### config.mk
export PLATFORM = asap7
export DESIGN_NAME = counter_sched
export DESIGN_NICKNAME = d
export VERILOG_FILES = /design/src/rtl/counter_sched_pkg.sv /design/src/rtl/counter_sched_counter.sv /design/src/rtl/counter_sched.sv
export SDC_FILE = /design/constraint.sdc
export NUM_CORES = 1
export LEC_CHECK = 0
export BUFFER_PORTS_ARGS = -buffer_cell BUFx4_ASAP7_75t_R
export CAP_MARGIN = 5
export CORE_MARGIN = 2.5
export CORE_UTILIZATION = 45
export CORNER = TC
export DETAILED_ROUTE_END_ITERATION = 8
export PLACE_DENSITY = 0.74
export SETUP_SLACK_MARGIN = 40.0
export SLEW_MARGIN = 20
export SYNTH_ARGS = -nofsm -noshare
export SYNTH_HDL_FRONTEND = slang
export SYNTH_HIERARCHICAL = 1
export SYNTH_MINIMUM_KEEP_SIZE = 0
export SYNTH_SLANG_ARGS = --single-unit
### constraint.sdc
# times in ps, capacitances in fF
create_clock -name clk -period 250 [get_ports clk]
set_input_delay 62.5 -clock clk [delete_from_list [all_inputs] [get_ports clk]]
set_output_delay 62.5 -clock clk [all_outputs]
set_load 3 [all_outputs]
### src/rtl/counter_sched_pkg.sv
// counter_sched_pkg
// Shared definitions for the round-robin interval scheduler:
//   - default requester count and counter width
//   - FSM state encoding
//   - helper to size an index into the requester vector
package counter_sched_pkg;

    localparam int DEF_NREQ = 4;
    localparam int DEF_CW   = 8;

    typedef enum logic [1:0] {
        ST_IDLE = 2'd0,
        ST_LOAD = 2'd1,
        ST_RUN  = 2'd2,
        ST_DONE = 2'd3
    } state_e;

    // Width of an index into an n-entry vector (at least one bit).
    function automatic int idx_width(input int n);
        return (n > 1) ? $clog2(n) : 1;
    endfunction

endpackage

### src/rtl/counter_sched_counter.sv
// counter_sched_counter
// Free-running up-counter shared by all requesters of counter_sched.
// Ports:
//   clk     - clock, rising edge
//   srst_i  - synchronous clear (system reset or scheduler clear), wins over en_i
//   en_i    - advance the count by one this cycle
//   count_o - current count, wraps modulo 2^CW
module counter_sched_counter
    import counter_sched_pkg::*;
#(
    parameter int CW = DEF_CW
) (
    input  logic          clk,
    input  logic          srst_i,
    input  logic          en_i,
    output logic [CW-1:0] count_o
);

    logic [CW-1:0] count_q;
    logic [CW-1:0] count_d;

    always_comb begin
        count_d = count_q;
        if (en_i) begin
            count_d = count_q + CW'(1);
        end
    end

    always_ff @(posedge clk) begin
        if (srst_i) begin
            count_q <= '0;
        end else begin
            count_q <= count_d;
        end
    end

    assign count_o = count_q;

endmodule

### src/rtl/counter_sched.sv
// counter_sched
// Round-robin scheduler that lends one shared interval counter to NREQ
// requesters. The owner is granted for one LOAD cycle plus len cycles of
// RUN (len 0 means 2^CW cycles), then receives a one-cycle done pulse.
// Ports:
//   clk       - clock, rising edge
//   rst       - synchronous active-high reset
//   req       - per-requester level request, held until done or abort
//   len       - per-requester interval length, slice i = len[i*CW +: CW]
//   grant     - one-hot owner during LOAD/RUN, zero otherwise
//   done      - one-cycle one-hot pulse at interval completion
//   busy      - high whenever the FSM is not IDLE
//   cur_count - shared counter value
module counter_sched
    import counter_sched_pkg::*;
#(
    parameter int NREQ = DEF_NREQ,
    parameter int CW   = DEF_CW
) (
    input  logic               clk,
    input  logic               rst,
    input  logic [NREQ-1:0]    req,
    input  logic [NREQ*CW-1:0] len,
    output logic [NREQ-1:0]    grant,
    output logic [NREQ-1:0]    done,
    output logic               busy,
    output logic [CW-1:0]      cur_count
);

    localparam int OW = idx_width(NREQ);

    state_e         state_q, state_d;
    logic [OW-1:0]  owner_q, owner_d;
    logic [OW-1:0]  last_q, last_d;
    logic [CW-1:0]  len_q, len_d;

    logic [CW-1:0]  len_arr [NREQ];
    logic [NREQ-1:0] owner_oh;
    logic [NREQ-1:0] above_last;
    logic [NREQ-1:0] req_above;
    logic [OW-1:0]  pick_lo, pick_hi, pick;
    logic           req_owner;
    logic           cnt_en;
    logic           cnt_clr;
    logic           cnt_srst;

    genvar gi;
    generate
        for (gi = 0; gi < NREQ; gi++) begin : g_req
            assign len_arr[gi]    = len[gi*CW +: CW];
            assign owner_oh[gi]   = (owner_q == OW'(gi));
            assign above_last[gi] = (OW'(gi) > last_q);
        end
    endgenerate

    assign req_above = req & above_last;
    assign req_owner = |(req & owner_oh);

    // Round-robin: lowest requester above last_owner wins; if none, wrap
    // around to the lowest requester overall.
    always_comb begin : rr_pick
        pick_lo = '0;
        pick_hi = '0;
        for (int i = NREQ - 1; i >= 0; i--) begin
            if (req[i]) begin
                pick_lo = OW'(i);
            end
            if (req_above[i]) begin
                pick_hi = OW'(i);
            end
        end
        pick = (|req_above) ? pick_hi : pick_lo;
    end

    always_comb begin : fsm_next
        state_d = state_q;
        owner_d = owner_q;
        last_d  = last_q;
        len_d   = len_q;
        cnt_en  = 1'b0;
        grant   = '0;
        done    = '0;
        busy    = 1'b1;
        case (state_q)
            ST_IDLE: begin
                busy = 1'b0;
                if (|req) begin
                    owner_d = pick;
                    state_d = ST_LOAD;
                end
            end
            ST_LOAD: begin
                grant = owner_oh;
                len_d = len_arr[owner_q];
                if (!req_owner) begin
                    state_d = ST_IDLE;
                    last_d  = owner_q;
                end else begin
                    state_d = ST_RUN;
                end
            end
            ST_RUN: begin
                grant  = owner_oh;
                cnt_en = 1'b1;
                if (!req_owner) begin
                    state_d = ST_IDLE;
                    last_d  = owner_q;
                end else if (cur_count == len_q - CW'(1)) begin
                    // len 0 compares against all-ones: a full 2^CW run.
                    state_d = ST_DONE;
                end
            end
            ST_DONE: begin
                done    = owner_oh;
                last_d  = owner_q;
                state_d = ST_IDLE;
            end
            default: begin
                state_d = ST_IDLE;
            end
        endcase
    end

    // Clearing on the state being entered keeps the counter at zero for
    // every IDLE cycle, including the first one after DONE or an abort.
    assign cnt_clr  = (state_d == ST_IDLE) || (state_d == ST_LOAD);
    assign cnt_srst = rst || cnt_clr;

    counter_sched_counter #(
        .CW (CW)
    ) u_counter (
        .clk     (clk),
        .srst_i  (cnt_srst),
        .en_i    (cnt_en),
        .count_o (cur_count)
    );

    always_ff @(posedge clk) begin
        if (rst) begin
            state_q <= ST_IDLE;
            owner_q <= '0;
            last_q  <= OW'(NREQ - 1);
            len_q   <= '0;
        end else begin
            state_q <= state_d;
            owner_q <= owner_d;
            last_q  <= last_d;
            len_q   <= len_d;
        end
    end

endmodule
---- Word level (Yosys, flattened, before mapping) ----
Index checks and enable logic that the tools add are counted.
storage, ports and cells
  flip-flop bits (word level) ............. 22
  bits of input ports ..................... 38
  output and inout port bits .............. 17
  logic and storage cells ................. 58
operators by class
  $add $sub $neg .......................... 2
  order comparisons ....................... 4
  eq/ne operators ......................... 9
  mux-type cells .......................... 23
  bitwise gates (word level) .............. 3
  reductions and logical operators ........ 12
operators with widths
  cell                   count
  $mux W2                14
  $bmux W8 S2            1
  $mux W8                2
  $reduce_or A4 Y1       3
  $add A8 B1 Y8 const B  1
  $and A4 B4 Y4          2
  $eq A2 B2 Y1 const B   4
  $eq A8 B8 Y1           1
  $mux W4                2
  $pmux W2 S4            1
  $sub A8 B1 Y8 const B  1
  $eq A2 B1 Y1 const B   3
  $logic_not A2 Y1       3
  $gt A2 B2 Y1 const A   2
  $pmux W2 S2            1
  $reduce_and A2 Y1      2
  $ge A3 B3 Y1 const B   1
  $not A2 Y3             1
  $gt A1 B2 Y1 const A   1
  $logic_or A1 B1 Y1     2
  $mux W1                2
  $ne A2 B2 Y1 const B   1
  $reduce_bool A2 Y1     1
  $reduce_or A2 Y1       1

---- Longest topological paths before layout ----
Gate-level depths: netlist (run 1).
  depth in word-level cells ............... 8
  gate-level depth with buffers ........... 9

---- Cells and area by module ----
Netlist (run 1), hierarchy kept.
by module, submodules not included
  module                 instances  cells an instance  area an instance (µm²)
  counter_sched          1          149                18.312
  counter_sched_counter  1          42                 5.511

---- Worst setup path before layout (run 1) ----
No wires, ideal clock.
  path type ............................... reg-to-reg
  from .................................... reg state_q[1]
  to ...................................... reg u_counter.count_q[4], in the netlist u_counter/count_o[4]
  arrival ................................. 260.0 ps
  data required time ...................... 229.8 ps
  setup slack ............................. -30.2 ps
  cell stages (with the launch flop) ...... 10
  path buffers ............................ 2
  period minus slack after synthesis ...... 280.2 ps
  path through ............................ DFFHQNx1 BUFx2 INVx2 OR2x2 BUFx3 NAND2x1 AND2x2 INVx1 INVx1 AND3x2
between the ends
  word-level cells in the longest chain between the ends .. 6
ends and longest elaborated chain
  element                                                  RTL line                     text
  start: declaration                                       counter_sched.sv:32          state_e state_q, state_d;
  start signal: assignment                                 counter_sched.sv:145         state_q <= state_d;
  $mux W2                                                  counter_sched.sv:108         end else if (cur_count == len_q - CW'(1)) begin
  $mux W2                                                  counter_sched.sv:105         if (!req_owner) begin
  $pmux W2 S4 *                                            counter_sched.sv:84          case (state_q)
  $eq A2 B1 Y1 / $logic_not A2 Y1 (equally long branches)  counter_sched.sv:126         assign cnt_clr = (state_d == ST_IDLE) || (state_d == ST_LOAD);
  $logic_or A1 B1 Y1 *                                     counter_sched.sv:126
  $logic_or A1 B1 Y1 *                                     counter_sched.sv:127         assign cnt_srst = rst || cnt_clr;
  net cnt_srst                                             counter_sched.sv:45          logic cnt_srst;
  end signal: assignment                                   counter_sched_counter.sv:33  count_q <= count_d;
  end: declaration                                         counter_sched_counter.sv:19  logic [CW-1:0] count_q;
Mark *: on every way through the listed nets, which the timed path passes. The rest lies on a longest branch.
A chain may end at the register's enable or synchronous reset.

---- Worst setup path in the final report (run 1) ----
  from .................................... reg state_q[1]
  to ...................................... out grant[0]
between the ends
  word-level cells in the longest chain between the ends .. 3
ends and longest elaborated chain
  element                                              RTL line             text
  $eq A2 B2 Y1 / $eq A2 B1 Y1 (equally long branches)  counter_sched.sv:84
  $reduce_or A2 Y1 (no line) *                         n/a
  $mux W4 *                                            counter_sched.sv:84
  end: declaration                                     counter_sched.sv:24  output logic [NREQ-1:0] grant,
Mark *: on every way between the ends. The rest lies on a longest branch, timed or not.

==> results.txt, run 1 <==
Synthesis inferred 22 register bits. The number of hold buffers added after CTS was 0. During I/O placement, the number of pins put on the boundary was 55. The library cells used most frequently in the layout, excluding fill and tap cells, are BUFx4_ASAP7_75t_R, BUFx3_ASAP7_75t_R, BUFx6f_ASAP7_75t_R. The final layout net count came out at between 300 and 400. The minimum clock period is 287 ps.

Traced cell by cell, the critical path runs through INVx4, OR2x2, NAND2x2, AND2x4, BUFx6f. For the worst setup path, the data required time is between 150 and 200 ps. The last weighted congestion value of the routability-driven placer is between 0.5 and 0.6. The biggest cell delay along the critical path came out at around 71 ps.

The fraction of power spent switching nets came out at 33.1%. The worst setup path is launched from a flip-flop. The largest driver fanout on the critical path is 5.

The switching power of the nets came out at around 0.13 mW. The via count of the first global-routing pass came out at 1982. The latest clock arrival within the worst-skew pair came out at 48 ps.

TritonCTS built the clock tree. The endpoint of the worst hold path is owner_q[0]$_SDFFE_PP0P_. The cell area reported after detailed placement is ~33 um2.

Summed over all layers, the global routing overflow is 0. The worst vdd rail ir drop is about 0.0024 V. The overall fraction of global-route tracks in use came out at 4.93%.

The ratio of total power to cell area came out at between 10000 and 15000 mW/mm2. The final reports fail on negative setup slack. The worst setup path is captured at an output port.

The number of nets still failing antenna checks after routing came out at 0. The data arrival time of the critical path came out at ~220 ps. The total DRC errors in the routed layout is 0. The mean routed wirelength per cell is about 1.8 um. The library cell used most frequently in the layout, excluding fill and tap cells, is BUFx4_ASAP7_75t_R. The initial detailed-routing violation count is 33. For this run, asynchronously set or reset flops after synthesis account for 0%.

The number of buffers created by CTS came out at 3. The count of buffering cells on the critical path with inverters included is 2. Across all setup checks in the final design, the least slack found is -36.7 ps. By startpoint and endpoint, the worst setup path is classified as flip-flop to output port. The leakage power figure came out at approximately 43 nW.

The maximum achievable frequency is 3490 MHz. The slew at the pin closest to its max-slew limit is about 54 ps. The post-synthesis to final-layout area growth is 56.6%. In this run the critical register-to-register path is captured at u_counter/count_o[5]$_SDFFE_PP0P_. The number of sinks driven by the clock tree is 22. Wires add up to between 600 and 700 um. Across all register-to-register paths, the minimum setup slack is -9 ps. The number of cells produced by synthesis came out at between 150 and 200.

The slowest stage of the critical path is the DFFHQNx1_ASAP7_75t_R cell. The flow ran to the end, but the final reports show violations. The distinct cell type count after synthesis came out at 35. The cell internal power dissipation is 0.268 mW. At the placement stage, the worst setup path has a slack of ~0.84 ps. The startpoint identified for the worst register-to-register timing path is owner_q[0]$_SDFFE_PP0P_. The cell type group with the largest total delay on the critical path is simple AND/OR/NAND/NOR gates. Entering global routing, the biggest net connects 17 pins. The part of the total power dissipated in combinational logic came out at ~56%. The first global-routing pass estimated roughly 960 um of wire. Setup repair after global routing could not meet its margin everywhere. The total standard cell area after synthesis is 23.8 um2. From bottom edge to top edge, the die measures 12.3 um. A synthesized cell averages ~0.12 um2.

The ratio of cells with drive above 1 in the final layout is between 60% and 70%. The power share of the clock group is a little under an eighth. The final route contains roughly 2000 vias. The detailed-route vias per instance came out at between 6 and 7. The path depth of the worst reg2reg path came out at 8. The portion of the clock cycle consumed by the worst path in the final layout is 115%. The number of hold-slack violations in the final timing report was 0.

The worst hold path begins at rst. The die span in x is between 10 and 15 um. The number of gates on the worst path with buffers counted is 5. In this run the clock root is driven by a BUFx2_ASAP7_75t_R. The cell area after layout is between 30 and 40 um2. The clock slew at the register clock pins of the worst setup and hold paths came out at approximately 38 ps.

The number of standard cells in the final layout excluding fillers came out at 334. The most frequently used flop master after synthesis is DFFHQNx1_ASAP7_75t_R. Summing internal, switching and leakage power gives 0.401 mW.

The sequential cell area fraction in the yosys report came out at between 20% and 30%. The number of placed cells counting well taps came out at ~300. In this run the deepest clock path goes through 2 buffers. The max-capacitance violation count came out at 0. The first TritonRoute pass finished after 3 iterations. The final clock skew came out at 4.17 ps. The sequential share of power is about a third. The number of H-tree levels is 1.

The hold-critical path depth came out at 3. The number of warnings issued by yosys is 33. The aggregate negative setup slack came out at -285 ps. The relative slew slack came out at between 80% and 90%. Synthesis produced a netlist with a net count of ~230.

The count of final setup violators is 14. The number of input and output port buffers inserted is 54. The floorplan step defined a die boundary enclosing approximately 150 um2.

The total area inside the core boundary comes to 50.8 um2. The initial utilization of the core area, before any placement, comes to 46.9%. The floorplan has 26 rows. The half-perimeter wire length of the detailed placement result is roughly 520 um. The total inserted antenna cells is 0. The final number of max-transition violations came to 0. In this run the worst hold path is classified as input pin to flip-flop.
[final cells by class]
class	count	area (um2)
clock buffers	3	0.219
clock inverters	1	0.0729
fillers	270	13.5
inverters	24	1.37
multi-input cells	136	17.2
flip-flops and latches	22	6.42
well taps	52	1.52
repair buffers	96	10.5
[kinds of logic after synthesis]
logic type	share of synthesized area, %
AOI/OAI and AO/OA	25.0
xor gates and xnor gates	11.0
buffers and inverters	7.59
DFF	26.9
and+or+nand+nor	29.6
[cell usage after synthesis (all sizes together) (3+ instances only)]
| master | number | share of area [%] |
|---|---|---|
| OA211 | 12 | 5.9 |
| AO21 | 13 | 4.8 |
| XNOR2 | 15 | 10 |
| NOR2 | 5 | 2.1 |
| INV | 24 | 4.6 |
| DFFHQN | 22 | 27 |
| BUF | 9 | 3.0 |
| AND3 | 12 | 5.0 |
| AND2 | 25 | 9.4 |
| AO221 | 3 | 1.8 |
| AO222 | 8 | 5.9 |
| OR4 | 4 | 1.7 |
| NAND2 | 15 | 5.5 |
[power groups by stage]
stage / clock network (mW) / logic [mW] / registers, mW
final: 0.0467 / 0.224 / 0.131
after global routing: 0.0509 / 0.232 / 0.132
after CTS: 0.0478 / 0.215 / 0.131
after detailed placement: 0 / 0.197 / 0.136
after global placement: 0 / 0.196 / 0.136
after floorplan: 0 / 0.154 / 0.135
[sequential cells by signal (all words and copies together), names as in the netlist]
signal and count:
len_q 8, u_counter/count_o 8, last_q 2, owner_q 2, state_q 2
[worst min-delay path, cell delays in order]
cell and delay [ps]:
BUFx4_ASAP7_75t_R 20, AO221x1_ASAP7_75t_R 17, INVx1_ASAP7_75t_R 7
[metal layers]
| metal | vias up | wire length (um) | GRT usage, % |
|---|---|---|---|
| M1 | 850 | - | - |
| M2 | 1054 | 215 | 9.24 |
| M3 | 134 | 253 | 8.49 |
| M4 | 10 | 134 | 5.29 |
| M5 | 0 | 14 | 1.43 |
| M6 | 0 | 0 | 0 |
| M7 | - | 0 | 0 |
[worst max path at each step]
| stage | from | end | slack, ps |
|---|---|---|---|
| 6_report | state_q[1]$_SDFF_PP0_ | grant[0] | -37 |
| 5_1_grt | state_q[1]$_SDFF_PP0_ | grant[2] | -47 |
| 3_3_place_gp | req[2] | u_counter/count_o[5]$_SDFFE_PP0P_ | 2 |
| 4_1_cts | state_q[1]$_SDFF_PP0_ | grant[2] | -38 |
| 2_1_floorplan | len_q[0]$_SDFFE_PP0P_ | state_q[0]$_SDFF_PP0_ | 3 |
| 3_5_place_dp | req[2] | u_counter/count_o[5]$_SDFFE_PP0P_ | 0.8 |
[metrics by stage]
step | hold WS, ps | util [%]
final | 37.2 | 73.5
after detailed placement | 68.1 | 65.2
after global placement | 68.0 | 65.2
after global routing | 34.0 | 73.5
after CTS | 35.7 | 71.5
after floorplan | 66.5 | -
[repair_timing]
item                                    4_1_cts  5_1_grt
resized for setup                            50       13
endpoints found under the setup margin       36       38
setup buffers                                18        3
pin swaps                                    17       12
cloned                                        0        0
Power figures use the tool's default switching activity.
==> run 2: changes to the inputs <==
- TNS_END_PERCENT: not set -> 50
==> run 2 against run 1 <==
Net effect:
- final area is 2.0% lower
- via count decreased by 1.7%
- worst hold slack lost 0.30 ps
- die area did not move
- register-to-register slack lost 16 ps
- non-clock buffer count is 5 lower
- worst setup slack worse by 0.92 ps
- the flow still finishes with violations (negative setup slack)
- critical path depth is the same
- wire length decreased by 0.32%
- fmax fell by 0.32%
- sequential cell count unchanged
==> results.txt, run 2 (synthesis gave the netlist of run 1 again) <==
The overall via count from detail_route came to 2014 (-1.7%). The leakage power figure came out at 41.0 nW (-3.9%). The maximum achievable frequency is 3480 MHz (-0.32%).

The ratio of cells with drive above 1 in the final layout is 66.8% (-0.94 points). The worst register-to-register path ends at u_counter/count_o[5]$_SDFFE_PP0P_. The count of buffering cells on the critical path with inverters included is 2 (unchanged). The ratio of total power to cell area came to 11000 mW/mm2 (+2.6%). The CTS tree is built. The path depth of the worst reg2reg path was 9 (+1). The number of top-level pins is 55 (unchanged). The final layout net count is 316 (-1.6%).

The maximum buffer depth of the clock tree is 2 (unchanged). The overall fraction of global-route tracks in use is 4.97% (+0.045 points). The detailed-route vias per instance came out at 6.12 (-0.17%). Setup repair after global routing could not meet its margin everywhere. The first-pass GRT wire length came to 968 um (+0.73%). The cell area after layout is 36.6 um2 (-2.0%). The cell area reported after detailed placement came to 32.6 um2 (-1.5%). The checks that failed: negative setup slack. The relative slew slack is 82.5% (-0.68 points). The library cell used most frequently in the layout, excluding fill and tap cells, is BUFx4_ASAP7_75t_R. The area of the die is 151 um2 (unchanged). The library cells used most frequently in the layout, excluding fill and tap cells, are BUFx4_ASAP7_75t_R, BUFx3_ASAP7_75t_R, BUFx6f_ASAP7_75t_R. The number of hold-slack violations in the final timing report came out at 0 (unchanged). The die height is 12.3 um (unchanged).

The latest clock arrival within the worst-skew pair is 49 ps (about the same). STA classifies the critical path startpoint as a flip-flop. The biggest cell delay along the critical path came out at 71 ps (about the same). The post-synthesis to final-layout area growth is 53.5%. The clock slew at the register clock pins of the worst setup and hold paths came out at 39 ps (about the same).

The pin count of the biggest net entering global routing is 17 (unchanged). The total DRC errors in the routed layout is 0 (unchanged). The half-perimeter wire length of the detailed placement result was 510 um (-1.4%).

By startpoint and endpoint, the worst setup path is classified as flip-flop to output port. The via count of the first global-routing pass came to 1991 (+0.45%). The number of cell rows is 26 (unchanged). The final clock skew came to 4.17 ps (-0.000760 ps). The data required time at the worst endpoint came out at 188 ps (about the same).

The internal reg-to-reg setup slack is -25 ps (-16 ps). The number of input and output port buffers inserted is 54 (unchanged). The layer flagged by global routing as most heavily used is M2. The global routing M3 resource utilization is 8.03% (-0.46 points). The number of sinks driven by the clock tree is 22 (unchanged).

The multi-input combinational cell area is 17.0 um2 (-1.4%). The number of H-tree levels came out at 1 (unchanged). The final number of max-transition violations came to 0 (unchanged). The final core utilization came out at 72.0% (-1.4 points). In this run the clock root is driven by a BUFx2_ASAP7_75t_R.

The worst hold path begins at rst. The fraction of M2 tracks used by global routing is 9.07% (-0.17 points). The data arrival time of the critical path is 225 ps (about the same). The total wirelength of the detailed-routed design is 615 um (-0.32%). The run finished, with violations left. The initial detailed-routing violation count is 56 (+70%). The die span in x was 12.3 um (unchanged). The residual overflow from global routing was 0 (unchanged). The mean routed wirelength per cell was 1.87 um (+1.2%). The critical path goes through INVx4, OR2x2, NAND2x2, AND2x4, BUFx6f. The largest driver fanout on the critical path came to 5 (unchanged). The number of nets still failing antenna checks after routing is 0 (unchanged). The number of buffers created by CTS is 3 (unchanged).

The post-layout worst setup margin came out at -37.6 ps (-0.916 ps). The nature of the critical path endpoint is an output port. The core area came out at 50.8 um2 (unchanged). The count of final setup violators is 28 (+14). The M4 routing resource usage after global routing is 6.56% (+1.3 points). In this run the critical register-to-register path is launched from owner_q[0]$_SDFFE_PP0P_.

The endpoint of the worst hold path is owner_q[0]$_SDFFE_PP0P_. The type of the most critical hold path is input pin to flip-flop. The fill cell total of the finished layout came out at 239 (-11%). The combined flip-flop and latch cell area came out at 6.42 um2 (unchanged). The max-capacitance violation count is 0 (unchanged).

The portion of the clock cycle consumed by the worst path in the final layout came to 115% (+0.37 points). The initial core utilization came out at 46.9% (unchanged). The worst vdd rail ir drop was 0.00320 V (+31%).

The aggregate negative setup slack came out at -467 ps (-182 ps). The minimum clock period was 288 ps (+0.916 ps). The slew at the pin closest to its max-slew limit came out at 55.9 ps (+2.19 ps).

The total inserted antenna cells came out at 0 (unchanged). The cell type group with the largest total delay on the critical path is simple AND/OR/NAND/NOR gates. The total iterations of the first detailed-routing run is 2 (-1).

The hold-critical path depth came out at 3 (unchanged). The slowest stage of the critical path is the DFFHQNx1_ASAP7_75t_R cell. The last weighted congestion value of the routability-driven placer came out at 0.520 (+0.58%).
-- run 2: worst register-to-register path, stage delays in order (launching register included) --
cell	delay [ps]
DFFHQNx1_ASAP7_75t_R	76
INVx2_ASAP7_75t_R	21
BUFx3_ASAP7_75t_R	21
BUFx6f_ASAP7_75t_R	16
AO211x2_ASAP7_75t_R	31
AND3x1_ASAP7_75t_R	28
AND2x4_ASAP7_75t_R	22
INVx4_ASAP7_75t_R	9
INVx5_ASAP7_75t_R	11
AND3x2_ASAP7_75t_R	29
-- run 2: layout make-up --
class,instances,share of cell area (%)
multi-input combinational,136,46.4
inverter,24,3.79
clock buffer,3,0.598
sequential,22,17.5
timing repair buffer,91,27.4
tap,52,4.15
clock inverter,1,0.199
-- run 2: how the worst max path moves through the flow --
| stage | from | endpoint | slack (ps) | cells past startpoint |
|---|---|---|---|---|
| after floorplan | len_q[0]$_SDFFE_PP0P_ | state_q[0]$_SDFF_PP0_ | 3 | 5 |
| after global placement | req[0] | u_counter/count_o[5]$_SDFFE_PP0P_ | 1 | 8 |
| after detailed placement | req[0] | u_counter/count_o[5]$_SDFFE_PP0P_ | -1 | 8 |
| after CTS | state_q[1]$_SDFF_PP0_ | grant[2] | -39 | 5 |
| after global routing | state_q[1]$_SDFF_PP0_ | grant[3] | -47 | 5 |
| final | state_q[1]$_SDFF_PP0_ | grant[3] | -38 | 5 |
-- run 2: repair_timing --
item                       4_1_cts  5_1_grt
pin swaps                       24       16
setup buffers                   10        8
hold buffers                     0        0
resized for setup               53       14
setup endpoints to repair       36       38
-- run 2: per-layer routing --
layer	wire length [um]	up-vias
M3	241	117
M6	0	0
M1	-	839
M5	18	0
M2	210	1042
M7	0	-
M4	145	16
-- run 2: report_power, final --
group          internal [mW]  switching (mW)
Sequential             0.120          0.0117
Clock                 0.0142          0.0329
Combinational          0.136          0.0893
Total                  0.270           0.134
-- run 2: metrics by stage --
step           std cells  worst slack (ps)  power (mW)  hold slack (ps)
2_1_floorplan        191              2.88       0.283             66.5
3_5_place_dp         307             -1.21       0.328             67.9
6_report             329             -37.6       0.404             36.9
4_1_cts              321             -39.2       0.392             35.7
3_3_place_gp         307             0.957       0.327             67.7
5_1_grt              329             -47.0       0.418             33.6
